### src/rtl/gpu_rect_fill.sv
// gpu_rect_fill: fills an axis-aligned rectangle in a grey-level frame buffer.
// Each pixel is visited in raster order. An on-screen pixel takes a read phase
// of RD_LAT cycles followed by a one-cycle write. An off-screen pixel takes a
// single skip cycle and issues no access. A one-cycle done pulse ends the command.
//
// Ports:
//   Clk, Reset            sole clock; synchronous active-high reset
//   cmd_valid/cmd_ready   command handshake (ready only while idle)
//   cmd_x0/y0/w/h/color   rectangle origin, size (0 = empty) and grey level
//   gpu_access            frame-buffer port request (read and write phases)
//   gpu_x/gpu_y           current pixel coordinate
//   gpu_data/gpu_we       write value and one-cycle write strobe
//   busy/done             command in progress / completion pulse
//
// state  | meaning
// IDLE   | waiting for a command, cmd_ready high
// READ   | RD_LAT cycles presenting the cursor for a read
// WRITE  | one-cycle write of the latched colour at the cursor
// SKIP   | one cycle for an off-screen pixel, no access
// DONE   | one-cycle completion pulse
module gpu_rect_fill #(
  parameter int H_RES  = 640,
  parameter int V_RES  = 480,
  parameter int RD_LAT = 2
) (
  input  logic       Clk,
  input  logic       Reset,
  input  logic       cmd_valid,
  output logic       cmd_ready,
  input  logic [9:0] cmd_x0,
  input  logic [9:0] cmd_y0,
  input  logic [9:0] cmd_w,
  input  logic [9:0] cmd_h,
  input  logic [3:0] cmd_color,
  output logic       gpu_access,
  output logic [9:0] gpu_x,
  output logic [9:0] gpu_y,
  output logic [3:0] gpu_data,
  output logic       gpu_we,
  output logic       busy,
  output logic       done
);

  typedef enum logic [2:0] {S_IDLE, S_READ, S_WRITE, S_SKIP, S_DONE} state_t;

  localparam logic [2:0]  RD_LOAD = 3'(RD_LAT - 1);
  localparam logic [10:0] H_LIM   = 11'(H_RES);
  localparam logic [10:0] V_LIM   = 11'(V_RES);

  // Cursor and end coordinates are 11 bits so a rectangle running past 1023
  // stays off-screen instead of wrapping back to low columns/rows.
  function automatic logic in_bounds(input logic [10:0] x, input logic [10:0] y);
    return (x < H_LIM) && (y < V_LIM);
  endfunction

  state_t      state_q, state_d;
  logic [2:0]  cnt_q, cnt_d;
  logic [10:0] cx_q, cx_d, cy_q, cy_d;
  logic [10:0] x0_q, x0_d, x_end_q, x_end_d, y_end_q, y_end_d;
  logic [3:0]  color_q, color_d;

  logic        cmd_ready_q, cmd_ready_d;
  logic        busy_q, busy_d;
  logic        done_q, done_d;
  logic        gpu_access_q, gpu_access_d;
  logic        gpu_we_q, gpu_we_d;
  logic [9:0]  gpu_x_q, gpu_x_d, gpu_y_q, gpu_y_d;
  logic [3:0]  gpu_data_q, gpu_data_d;

  always_comb begin
    state_d = state_q;
    cnt_d   = cnt_q;
    cx_d    = cx_q;
    cy_d    = cy_q;
    x0_d    = x0_q;
    x_end_d = x_end_q;
    y_end_d = y_end_q;
    color_d = color_q;

    unique case (state_q)
      S_IDLE: begin
        if (cmd_valid) begin
          x0_d    = {1'b0, cmd_x0};
          cx_d    = {1'b0, cmd_x0};
          cy_d    = {1'b0, cmd_y0};
          x_end_d = {1'b0, cmd_x0} + {1'b0, cmd_w} - 11'd1;
          y_end_d = {1'b0, cmd_y0} + {1'b0, cmd_h} - 11'd1;
          color_d = cmd_color;
          cnt_d   = RD_LOAD;
          if (cmd_w == 10'd0 || cmd_h == 10'd0) begin
            state_d = S_DONE;
          end else begin
            state_d = in_bounds(cx_d, cy_d) ? S_READ : S_SKIP;
          end
        end
      end
      S_READ: begin
        if (cnt_q == 3'd0) begin
          state_d = S_WRITE;
        end else begin
          cnt_d = cnt_q - 3'd1;
        end
      end
      S_WRITE, S_SKIP: begin
        if (cx_q == x_end_q && cy_q == y_end_q) begin
          state_d = S_DONE;
        end else begin
          if (cx_q == x_end_q) begin
            cx_d = x0_q;
            cy_d = cy_q + 11'd1;
          end else begin
            cx_d = cx_q + 11'd1;
          end
          cnt_d   = RD_LOAD;
          state_d = in_bounds(cx_d, cy_d) ? S_READ : S_SKIP;
        end
      end
      S_DONE:  state_d = S_IDLE;
      default: state_d = S_IDLE;
    endcase

    // Outputs are decoded from the next state and registered alongside it.
    cmd_ready_d  = (state_d == S_IDLE);
    busy_d       = (state_d != S_IDLE);
    done_d       = (state_d == S_DONE);
    gpu_access_d = (state_d == S_READ) || (state_d == S_WRITE);
    gpu_we_d     = (state_d == S_WRITE);
    gpu_x_d      = cx_d[9:0];
    gpu_y_d      = cy_d[9:0];
    gpu_data_d   = color_d;
  end

  always_ff @(posedge Clk) begin
    if (Reset) begin
      state_q      <= S_IDLE;
      cnt_q        <= 3'd0;
      cx_q         <= 11'd0;
      cy_q         <= 11'd0;
      x0_q         <= 11'd0;
      x_end_q      <= 11'd0;
      y_end_q      <= 11'd0;
      color_q      <= 4'd0;
      cmd_ready_q  <= 1'b1;
      busy_q       <= 1'b0;
      done_q       <= 1'b0;
      gpu_access_q <= 1'b0;
      gpu_we_q     <= 1'b0;
      gpu_x_q      <= 10'd0;
      gpu_y_q      <= 10'd0;
      gpu_data_q   <= 4'd0;
    end else begin
      state_q      <= state_d;
      cnt_q        <= cnt_d;
      cx_q         <= cx_d;
      cy_q         <= cy_d;
      x0_q         <= x0_d;
      x_end_q      <= x_end_d;
      y_end_q      <= y_end_d;
      color_q      <= color_d;
      cmd_ready_q  <= cmd_ready_d;
      busy_q       <= busy_d;
      done_q       <= done_d;
      gpu_access_q <= gpu_access_d;
      gpu_we_q     <= gpu_we_d;
      gpu_x_q      <= gpu_x_d;
      gpu_y_q      <= gpu_y_d;
      gpu_data_q   <= gpu_data_d;
    end
  end

  assign cmd_ready  = cmd_ready_q;
  assign busy       = busy_q;
  assign done       = done_q;
  assign gpu_access = gpu_access_q;
  assign gpu_we     = gpu_we_q;
  assign gpu_x      = gpu_x_q;
  assign gpu_y      = gpu_y_q;
  assign gpu_data   = gpu_data_q;

endmodule

### config.mk
export PLATFORM = asap7
export DESIGN_NAME = gpu_rect_fill
export DESIGN_NICKNAME = d
export VERILOG_FILES = /design/src/rtl/gpu_rect_fill.sv
export SDC_FILE = /design/constraint.sdc
export NUM_CORES = 1
export LEC_CHECK = 0
export BUFFER_PORTS_ARGS = -buffer_cell BUFx2_ASAP7_75t_R
export CAP_MARGIN = 0
export CORE_ASPECT_RATIO = 0.5
export CORE_MARGIN = 0.75
export CORE_UTILIZATION = 54
export CORNER = WC
export DETAILED_ROUTE_END_ITERATION = 8
export PLACE_DENSITY = 0.86
export RECOVER_POWER = 100
export SETUP_SLACK_MARGIN = 10.0
export SYNTH_ARGS = -nofsm -noshare
export SYNTH_HDL_FRONTEND = slang
export SYNTH_SLANG_ARGS = --single-unit
### constraint.sdc
# times in ps, capacitances in fF
create_clock -name Clk -period 670 [get_ports Clk]
set_input_delay 0 -clock Clk [delete_from_list [all_inputs] [get_ports Clk]]
set_output_delay 0 -clock Clk [all_outputs]
set_load 2 [all_outputs]
**After elaboration in Yosys (flattened, before gate mapping)**

Index checks and enable logic that the tools add are counted.

- Add/sub/neg operators: 7
- Magnitude comparators: 4
- Equal/unequal tests: 11
- Multiplexer cells: 23
- Reductions and logical operators: 17

Operators with widths:

| cell | number |
|---|---|
| 11-bit two-way mux | 10 |
| 11-bit case mux with 2 select lines | 2 |
| 10-bit by 10-bit adder with 11-bit output | 2 |
| 11-bit by 1-bit adder with 11-bit output (second input constant) | 2 |
| 11-bit equality test | 2 |
| 11-bit by 1-bit subtractor with 11-bit output (second input constant) | 2 |
| 3-bit two-way mux | 7 |
| 10-bit logical NOT | 2 |
| 3-bit case mux with 3 select lines | 2 |
| 11-bit by 10-bit < comparator with 1-bit output (second input constant) | 1 |
| 11-bit by 9-bit < comparator with 1-bit output (second input constant) | 1 |
| 10-bit < comparator (second input constant) | 1 |
| 10-bit by 9-bit < comparator with 1-bit output (second input constant) | 1 |
| 3-bit by 2-bit equality test with 1-bit output (second input constant) | 3 |
| 3-bit logical NOT | 3 |
| 3-bit by 1-bit equality test with 1-bit output (second input constant) | 2 |
| 2-bit != test (second input constant) | 3 |
| 3-bit nonzero test | 2 |
| 2-bit two-way mux | 2 |
| 4-bit AND reduction | 1 |
| 3-bit equality test (second input constant) | 1 |
| 1-bit logical AND | 3 |
| 3-bit AND reduction | 1 |
| 3-bit by 1-bit subtractor with 3-bit output (second input constant) | 1 |
| 4 further kinds | 5 |

- Register bits after elaboration: 69
- Bits of input ports: 47
- Output and inout port bits: 29
- Logic and storage cells: 77

**Logic depth before layout (Yosys ltp)**

Gate-level depths: netlist of run 1.

- Depth in word-level cells: 11
- Gate-level depth with buffers: 17
- Depth with buffers taken out: 16

**Worst setup path before layout of run 1**

OpenSTA, ideal clock, no wires.

- Path kind: input -> register
- From: input cmd_w[1]
- To: register x_end_q[9]
- Setup time: 27.6 ps
- Arrival: 646.5 ps
- Data required time: 642.4 ps
- Slack: -4.1 ps
- Stages: 17
- Path buffers: 1
- Cells stage by stage: XNOR2x2 > OA21x2 > FAx1 > OA21x2 > AO21x1 > AOI22x1 > FAx1 > INVx2 > FAx1 > INVx1 > OA21x2 > OA21x2 > OR3x1 > OA21x2 > XNOR2x2 > OA211x2 > BUFx2

- Longest elaborated chain between the ends: 2

RTL lines:

| item | RTL line | source |
|---|---|---|
| start: declaration | 32 | `input logic [9:0] cmd_w,` |
| 10-bit by 10-bit adder with 11-bit output | 86 | `x_end_d = {1'b0, cmd_x0} + {1'b0, cmd_w} - 11'd1;` |
| 11-bit by 1-bit subtractor with 11-bit output | 86 |  |
| end signal: assignment | 157 | `x_end_q <= x_end_d;` |
| end: declaration | 59 | `logic [10:0] x0_q, x0_d, x_end_q, x_end_d, y_end_q, y_end_d;` |

Every way passes these cells.
A chain may end at the register's enable or synchronous reset.

**Final worst setup path of run 1**

- From: input cmd_x0[1]
- To: register x_end_q[9]

- Longest elaborated chain between the ends: 2

RTL lines:

| item | RTL line | source |
|---|---|---|
| start: declaration | 30 | `input logic [9:0] cmd_x0,` |
| 10-bit by 10-bit adder with 11-bit output | 86 |  |
| 11-bit by 1-bit subtractor with 11-bit output | 86 |  |

Every way passes these cells.

==> impl_metrics.ini, run 1 <==
[route]
wl_m3_um = 690
m4_length_um = 149
routedWlPerCell_um = 1.961
drc_errors = 0
drt_pass1_iterations = 4
drtIter0Drc = 166
ant_nets = 0
vias = 5583
viasPerCell = 7.444
wl_m2_um = 579
wl_mm = 1.471

[timing]
fin_crit_ps = 601.7
max_freq_mhz = 1662
relSlewSlack_pct = -53.66
fin_tns_setup_ps = 0
slew_violations = 53
finClkSkew_ps = 6.853
hold_viol_final = 0
rsz0062_at_grt = false
whs_ps = 2.508
tightest_slew_ps = 491.7
setup_viol = 0
finalCritPeriodShare_pct = 89.81

[global_routing]
grt_overflow = 0
gr-usage-all-layers_pct = 9.965
grt_pass1_vias = 5177
grt_pass1_wl_mm = 2.377
grt_start_max_net_pins = 53

[critical_path]
setup.worst_path.class = input port to register
crit_buf_inv = 5
cpMostUsedCell = OA21x2
crit_fanout = 4
end_kind = register
slowest_stage = FAx1
cp-start-kind = input port
path_delay_family = compound AO/OA/AOI/OAI gates
arrival_ps = 671
crit_path_cell_trace = BUFx2, BUFx2, BUFx2, OR2x2, FAx1, OA21x2, AO21x1, AOI22x1, FAx1, INVx2, FAx1, INVx1, OA21x2, OA21x2, OR3x1, OA21x2, XNOR2x2, OA211x2
max_stage_delay_ps = 65
cp.required_ps = 739

[synthesis]
syn-cell-area_sq_um = 76.98
avgSynthCellArea_sq_um = 0.1207
synth_ff_type = DFFHQNx1
yosysMostFrequentCell = BUFx2
synth.area.top_cells = DFFHQNx1 26%, XNOR2x2 9.2%, BUFx2 8.0%, OA211x2 7.9%, NAND2x1 5.7%
synth_async_sr_flop_share_pct = 0
synthTopCellsByCount = 84 x BUFx2, 68 x DFFHQNx1, 57 x INVx1
yosysWarningCount = 1
synth_top_area_share_pct = 25.76
synth_cell_type_count = 38
netlist_instances = 638
ys_seq_area_share_pct = 25.76
yosysTopAreaCell = DFFHQNx1
ys_ff_latch = 68
synth_fp_nets = 694

[floorplanning]
num_rows = 31
initial_utilization_pct = 54.59
design.core.area_sq_um = 141.0
die_w_um = 18.39
io_pins = 76
die-height_um = 9.943
die_area_sq_um = 182.8

[cts]
cts_tree = done
cts_root_buffer = BUFx4
cts_buffers = 9
cts_max_path_buffers = 2
numClockSinks = 68
cts.clk_slew.worst_paths_ps = 35
clk_latency_ps = 92
htreeDepth = 3
cts_repair_resize_count = 0

[cells_and_area]
multiInputGateArea_sq_um = 47.72
antenna_cells = 0
drive_gt1_share_pct = 48.98
area_growth_pct = 7.974
nets = 739
ff_latch_area_sq_um = 19.83
fillCellCount = 701

[placed_design]
post-dp-hpwl_mm = 1.062
routabilityCongestion = 0.5691
port_buffers = 75

[power]
p_leak_uw = 0.9413
vdd_drop_max_uv = 1375
cellPowerDensity_mw_per_mm2 = 4214
power.total_uw = 350.3

[min_path]
hold_path_class = input port to register

[outcome]
violations = max-slew violations
outcome = complete, but fails checks

[flow_run]
max-cap-violations = 0
state kept, by name, summed over array words and instances, names as in the netlist, 3 cells and up:
name      count
x_end_q      11
gpu_data      4
cy_q         11
y_end_q      11
cx_q         11
state_q       3
cnt_q         3
x0_q         10
layout by cell type (no fill, tap or decap), types with 15 or more instances in the layout:
cell type    n
AND3x1      23
AO21x1      30
BUFx2      125
DFFHQNx1    68
INVx1       57
NAND2x1     50
NOR2x1      20
OA211x2     52
OA21x2      30
OR2x2       26
OR3x1       30
OR4x1       15
XNOR2x2     44
XOR2x2      21
per-stage QoR:
step	std cells	cell area, sq um	setup slack, ps	utilization (%)
global placement	698	78.41	5.396	55.60
CTS	750	83.14	72.13	58.95
detailed placement	698	78.41	-3.835	55.60
floorplan	638	76.98	-4.090	-
finish	750	83.12	68.30	58.94
global route	750	83.12	44.18	58.94
layout make-up:
class	count	share of cell area, %
multi-input combinational	421	57.41
tap	62	2.175
timing repair buffer	125	10.96
clock inverter	1	0.08770
sequential	68	23.86
inverter	58	3.070
clock buffer	15	2.438
final timing paths:
path | startpoint | endpoint | slack, ps | cells past startpoint
max | cmd_x0[1] | x_end_q[9] | 68 | 18
max reg2reg | cx_q[6] | cy_q[7] | 90 | 8
min | cmd_x0[5] | cx_q[5] | 3 | 5
min reg2reg | cnt_q[2] | cnt_q[2] | 89 | 1
per-layer routing:
metal | up-vias | share of wire [%] | track usage, %
M1 | 2193 | - | -
M2 | 2978 | 39 | 23.96
M4 | 75 | 10 | 2.115
M3 | 337 | 47 | 19.60
M6 | 0 | 0 | 0
M7 | - | 0 | 0
M5 | 0 | 3.5 | 2.587
timing repair:
item,CTS,global route
hold endpoints to repair,34,0
hold buffers,36,0
setup buffers,0,0
where the power goes:
part	switching, uW	leakage (uW)	internal (uW)
logic	64.6	0.715	78.3
registers	13.4	0.188	115
clock network	33.8	0.0376	44.3
cells by family (layout without fill, tap and decap cells):
logic type      after synthesis  count (layout)  synth area share, %
simple gates                188             188                22.29
fa+ha+maj                    13              13                3.068
compound gates              155             155                23.09
flops                        68              68                25.76
buf+inv                     149             199                12.25
xor+xnor                     65              65                13.54
worst register-to-register path, stage delays in order, from the launching register on:
cell	delay, ps
DFFHQNx1	111
XNOR2x2	56
AND4x1	65
NAND3x2	52
BUFx2	72
OR3x1	80
OR4x1	66
AO21x1	36
AOI21x1	19
Note: power is estimated with default switching activity, not from simulation.
==> inputs of run 2 (changes only) <==
--- a/config.mk
+++ b/config.mk
@@ -12,6 +12,7 @@
 export CORE_UTILIZATION = 54
 export CORNER = WC
 export DETAILED_ROUTE_END_ITERATION = 8
+export MAX_ROUTING_LAYER = M5
 export PLACE_DENSITY = 0.86
 export RECOVER_POWER = 100
 export SETUP_SLACK_MARGIN = 10.0
==> impl_metrics.ini, run 2 (same netlist as run 1, synthesis figures left out) <==
[outcome]
outcome = complete, but fails checks
violations = max-slew violations

[cells_and_area]
stdcell_area_sq_um = 83.18
fillCellCount = 687
final_cell_mix = 129 x BUFx2, 68 x DFFHQNx1, 57 x INVx1
multiInputGateArea_sq_um = 47.59
final_util_pct = 58.98
area_growth_pct = 8.050
ff_latch_area_sq_um = 19.83
layout_commonest_cell = BUFx2
nets = 743
drive_gt1_share_pct = 49.13
antenna_cells = 0

[cts]
htreeDepth = 3
cts_root_buffer = BUFx4
clk_latency_ps = 93
cts_max_path_buffers = 2
cts_buffers = 9
cts_tree = done
cts_repair_resize_count = 0
cts.clk_slew.worst_paths_ps = 35
numClockSinks = 68

[critical_path]
max_stage_delay_ps = 119
crit_fanout = 16
cp-start-kind = register
slowest_stage = DFFHQNx1
end_kind = register
setup.worst_path.class = register to register
crit_path_cell_trace = XNOR2x2, AND4x1, NAND3x1, OAI21x1, NAND2x1, OA211x2, OA21x2
cp.required_ps = 739
arrival_ps = 693

[placed_design]
port_buffers = 75
post-dp-hpwl_mm = 1.079
routabilityCongestion = 0.6365
placed_area_sq_um = 78.48

[power]
p_leak_uw = 0.9433
cellPowerDensity_mw_per_mm2 = 4163
power.total_uw = 346.3
vdd_drop_max_uv = 1309

[global_routing]
grt_overflow = 0
gr-usage-all-layers_pct = 12.82
grt_pass1_wl_mm = 2.358
grt_start_max_net_pins = 53
grt_pass1_vias = 5226

[route]
vias = 5544
m4_length_um = 139
viasPerCell = 7.353
routedWlPerCell_um = 1.924
drc_errors = 0
wl_mm = 1.451
wl_m3_um = 671
drt_pass1_iterations = 4
wl_m2_um = 586
drtIter0Drc = 138
ant_nets = 0

[timing]
fin_crit_ps = 623.4
finalCritPeriodShare_pct = 93.05
finClkSkew_ps = 6.353
relSlewSlack_pct = -50.49
slew_violations = 53
max_freq_mhz = 1604
rsz0062_at_grt = false
hold_viol_final = 0
fin_tns_setup_ps = 0
setup_viol = 0
whs_ps = 4.569
tightest_slew_ps = 481.6

[flow_run]
max-cap-violations = 0

[min_path]
hold_path_class = input port to register

[floorplanning]
die_area_sq_um = 182.8
die-height_um = 9.943
num_rows = 31
die_w_um = 18.39
io_pins = 76
initial_utilization_pct = 54.59
design.core.area_sq_um = 141.0
## run 2: cell count changes in the layout (fill, tap and decap cells not counted)
cell and delta:
INVx5 +1, BUFx2 +4, NAND3x1 +1, BUFx4f -3, INVx3 +2, NAND3x2 -1
## run 2: worst max-delay path: cells and delay by family, from the launching register on
| kind | cells | cell delay [ps] |
|---|---|---|
| compound gates | 3 | 175 |
| xor+xnor | 1 | 70 |
| flops | 1 | 119 |
| simple gates | 3 | 233 |
## run 2: final timing paths
kind	depth (start not counted)	start	to	slack, ps
setup reg to reg	7	cx_q[1]	cx_q[9]	47
hold / removal	3	cmd_x0[9]	cx_q[9]	5
setup / recovery	7	cx_q[1]	cx_q[9]	47
hold reg to reg	1	cnt_q[2]	cnt_q[2]	90
## run 2: layout make-up
cell class | instances | share of cell area [%]
clock inverters | 4 | 0.3856
flip-flops and latches | 68 | 23.84
inverters | 58 | 3.067
multi-input cells | 421 | 57.21
repair buffers | 129 | 11.31
well taps | 62 | 2.174
clock buffers | 12 | 2.016
## run 2: metrics by stage
step	instances	setup WS (ps)
after global placement	699	5.381
after detailed placement	699	-7.919
after global routing	754	29.24
final	754	46.60
after CTS	754	70.65
after floorplan	638	-4.090
## run 2: routing by layer
layer	up-vias	GRT usage [%]	part of all wire, %
M7	-	-	0
M6	0	-	0
M5	0	2.564	3.7
M4	76	2.479	9.6
M3	326	19.08	46
M2	2940	23.73	40
M1	2202	-	-
## run 2: power by group
group          internal, uW  switching [uW]
sequential              115            13.4
clock                  39.8            35.4
combinational          78.4            63.5
## run 2: what timing repair did
| item | 4_1_cts | 5_1_grt |
|---|---|---|
| hold buffers | 39 | 0 |
| setup buffers | 0 | 0 |
| endpoints found under the hold margin | 37 | 0 |
| endpoints found under the setup margin | 0 | 0 |
==> inputs of run 3 (changes only) <==
--- a/config.mk
+++ b/config.mk
@@ -13,7 +13,7 @@
 export CORNER = WC
 export DETAILED_ROUTE_END_ITERATION = 8
 export MAX_ROUTING_LAYER = M5
-export PLACE_DENSITY = 0.86
+export PLACE_DENSITY = 0.87
 export RECOVER_POWER = 100
 export SETUP_SLACK_MARGIN = 10.0
 export SYNTH_ARGS = -nofsm -noshare
==> impl_metrics.ini, run 3 (same netlist as run 1, synthesis figures left out) <==
[outcome]
outcome = complete, but fails checks
violations = negative hold slack, max-slew violations

[critical_path]
cp-start-kind = input port
cp.required_ps = 738
setup.worst_path.class = input port to register
arrival_ps = 675
cpMostUsedCell = OA21x2
max_stage_delay_ps = 55
crit_path_cell_trace = BUFx2, BUFx2, XNOR2x2, OA21x2, FAx1, BUFx2, MAJx2, AOI22x1, FAx1, INVx2, FAx1, INVx1, OA21x2, OA21x2, OR3x1, OA21x2, XNOR2x2, OA211x2
end_kind = register
slowest_stage = XNOR2x2
crit_buf_inv = 5
crit_fanout = 4
path_delay_family = compound AO/OA/AOI/OAI gates

[route]
vias = 5518
ant_nets = 0
wl_mm = 1.464
drtIter0Drc = 139
drc_errors = 0
viasPerCell = 7.417
routedWlPerCell_um = 1.968
drt_pass1_iterations = 4

[timing]
finClkSkew_ps = 6.392
max_freq_mhz = 1646
fin_crit_ps = 607.4
tightest_slew_ps = 479.9
finalCritPeriodShare_pct = 90.66
relSlewSlack_pct = -49.96
whs_ps = -1.270
slew_violations = 53
hold_viol_final = 3
setup_viol = 0
rsz0062_at_grt = false
fin_tns_setup_ps = 0

[global_routing]
grt_use_m4_pct = 2.350
busiest_layer = M2
gr-usage-all-layers_pct = 13.07
grt_pass1_wl_mm = 2.407
grt_overflow = 0
grt_start_max_net_pins = 53
use_m2_pct = 23.70
grt_pass1_vias = 5280
grtUsagem3_pct = 20.10

[cts]
numClockSinks = 68
htreeDepth = 3
cts_root_buffer = BUFx4
cts_setup_buffers = 0
cts_hold_buffers = 33
cts_repair_resize_count = 0
cts_max_path_buffers = 2
cts_buffers = 9
cts.clk_slew.worst_paths_ps = 32
cts_tree = done
clk_latency_ps = 91

[floorplanning]
die_area_sq_um = 182.8
io_pins = 76
design.core.area_sq_um = 141.0
num_rows = 31
initial_utilization_pct = 54.59
die_w_um = 18.39
die-height_um = 9.943

[placed_design]
placed_area_sq_um = 78.28
port_buffers = 75
post-dp-hpwl_mm = 1.094
routabilityCongestion = 0.6238

[flow_run]
max-cap-violations = 0

[power]
power.total_uw = 338.9
p_leak_uw = 0.9291
vdd_drop_max_uv = 1212
cellPowerDensity_mw_per_mm2 = 4116

[cells_and_area]
layout_commonest_cell = BUFx2
ff_latch_area_sq_um = 19.83
fillCellCount = 708
antenna_cells = 0
final_util_pct = 58.37
stdcell_area_sq_um = 82.32
nets = 735
multiInputGateArea_sq_um = 47.59
final_cell_mix = 122 x BUFx2, 68 x DFFHQNx1, 57 x INVx1
drive_gt1_share_pct = 48.39
area_growth_pct = 6.932

[min_path]
hold_path_class = input port to register
==> run 3: where the power goes <==
group / internal, uW / total (uW) / switching [uW] / leakage, uW
logic: 77.6 / 142 / 63.9 / 0.710
registers: 115 / 128 / 13.3 / 0.188
clock network: 36.7 / 68.2 / 31.5 / 0.0304
==> run 3: final cells by class <==
type / count / share of cell area, %
multi-input combinational: 421 / 57.81
sequential: 68 / 24.09
timing repair buffer: 121 / 10.72
inverter: 58 / 3.100
tap: 62 / 2.196
clock buffer: 14 / 2.090
==> run 3: worst register-to-register path: stages (launching register included) <==
cell and delay, ps:
DFFHQNx1 116, XNOR2x2 71, AND4x1 31, NAND3x1 88
OAI21x1 88, NAND2x1 96, OA211x2 63, OA21x2 31
==> run 3: path summary, 6_finish.rpt <==
kind | start | endpoint | slack [ps] | depth (start not counted)
max | cmd_x0[1] | x_end_q[9] | 63 | 18
min | Reset | cx_q[7] | -1 | 3
max reg2reg | cx_q[1] | cx_q[9] | 63 | 7
min reg2reg | cnt_q[2] | cnt_q[2] | 88 | 1
==> run 3: per-layer routing <==
layer  vias up  share of wire (%)  wire length (um)
M5           0                3.1                46
M7           -                  0                 0
M4          65                8.8               129
M3         341                 48               709
M2        2928                 40               579
M6           0                  0                 0
M1        2184                  -                 -
==> run 3: through the flow <==
step                      worst slack, ps  cells
after floorplan                    -4.090    638
after global placement              2.042    696
after detailed placement           -10.76    696
after CTS                           65.97    743
after global routing                36.89    744
final                               62.57    744
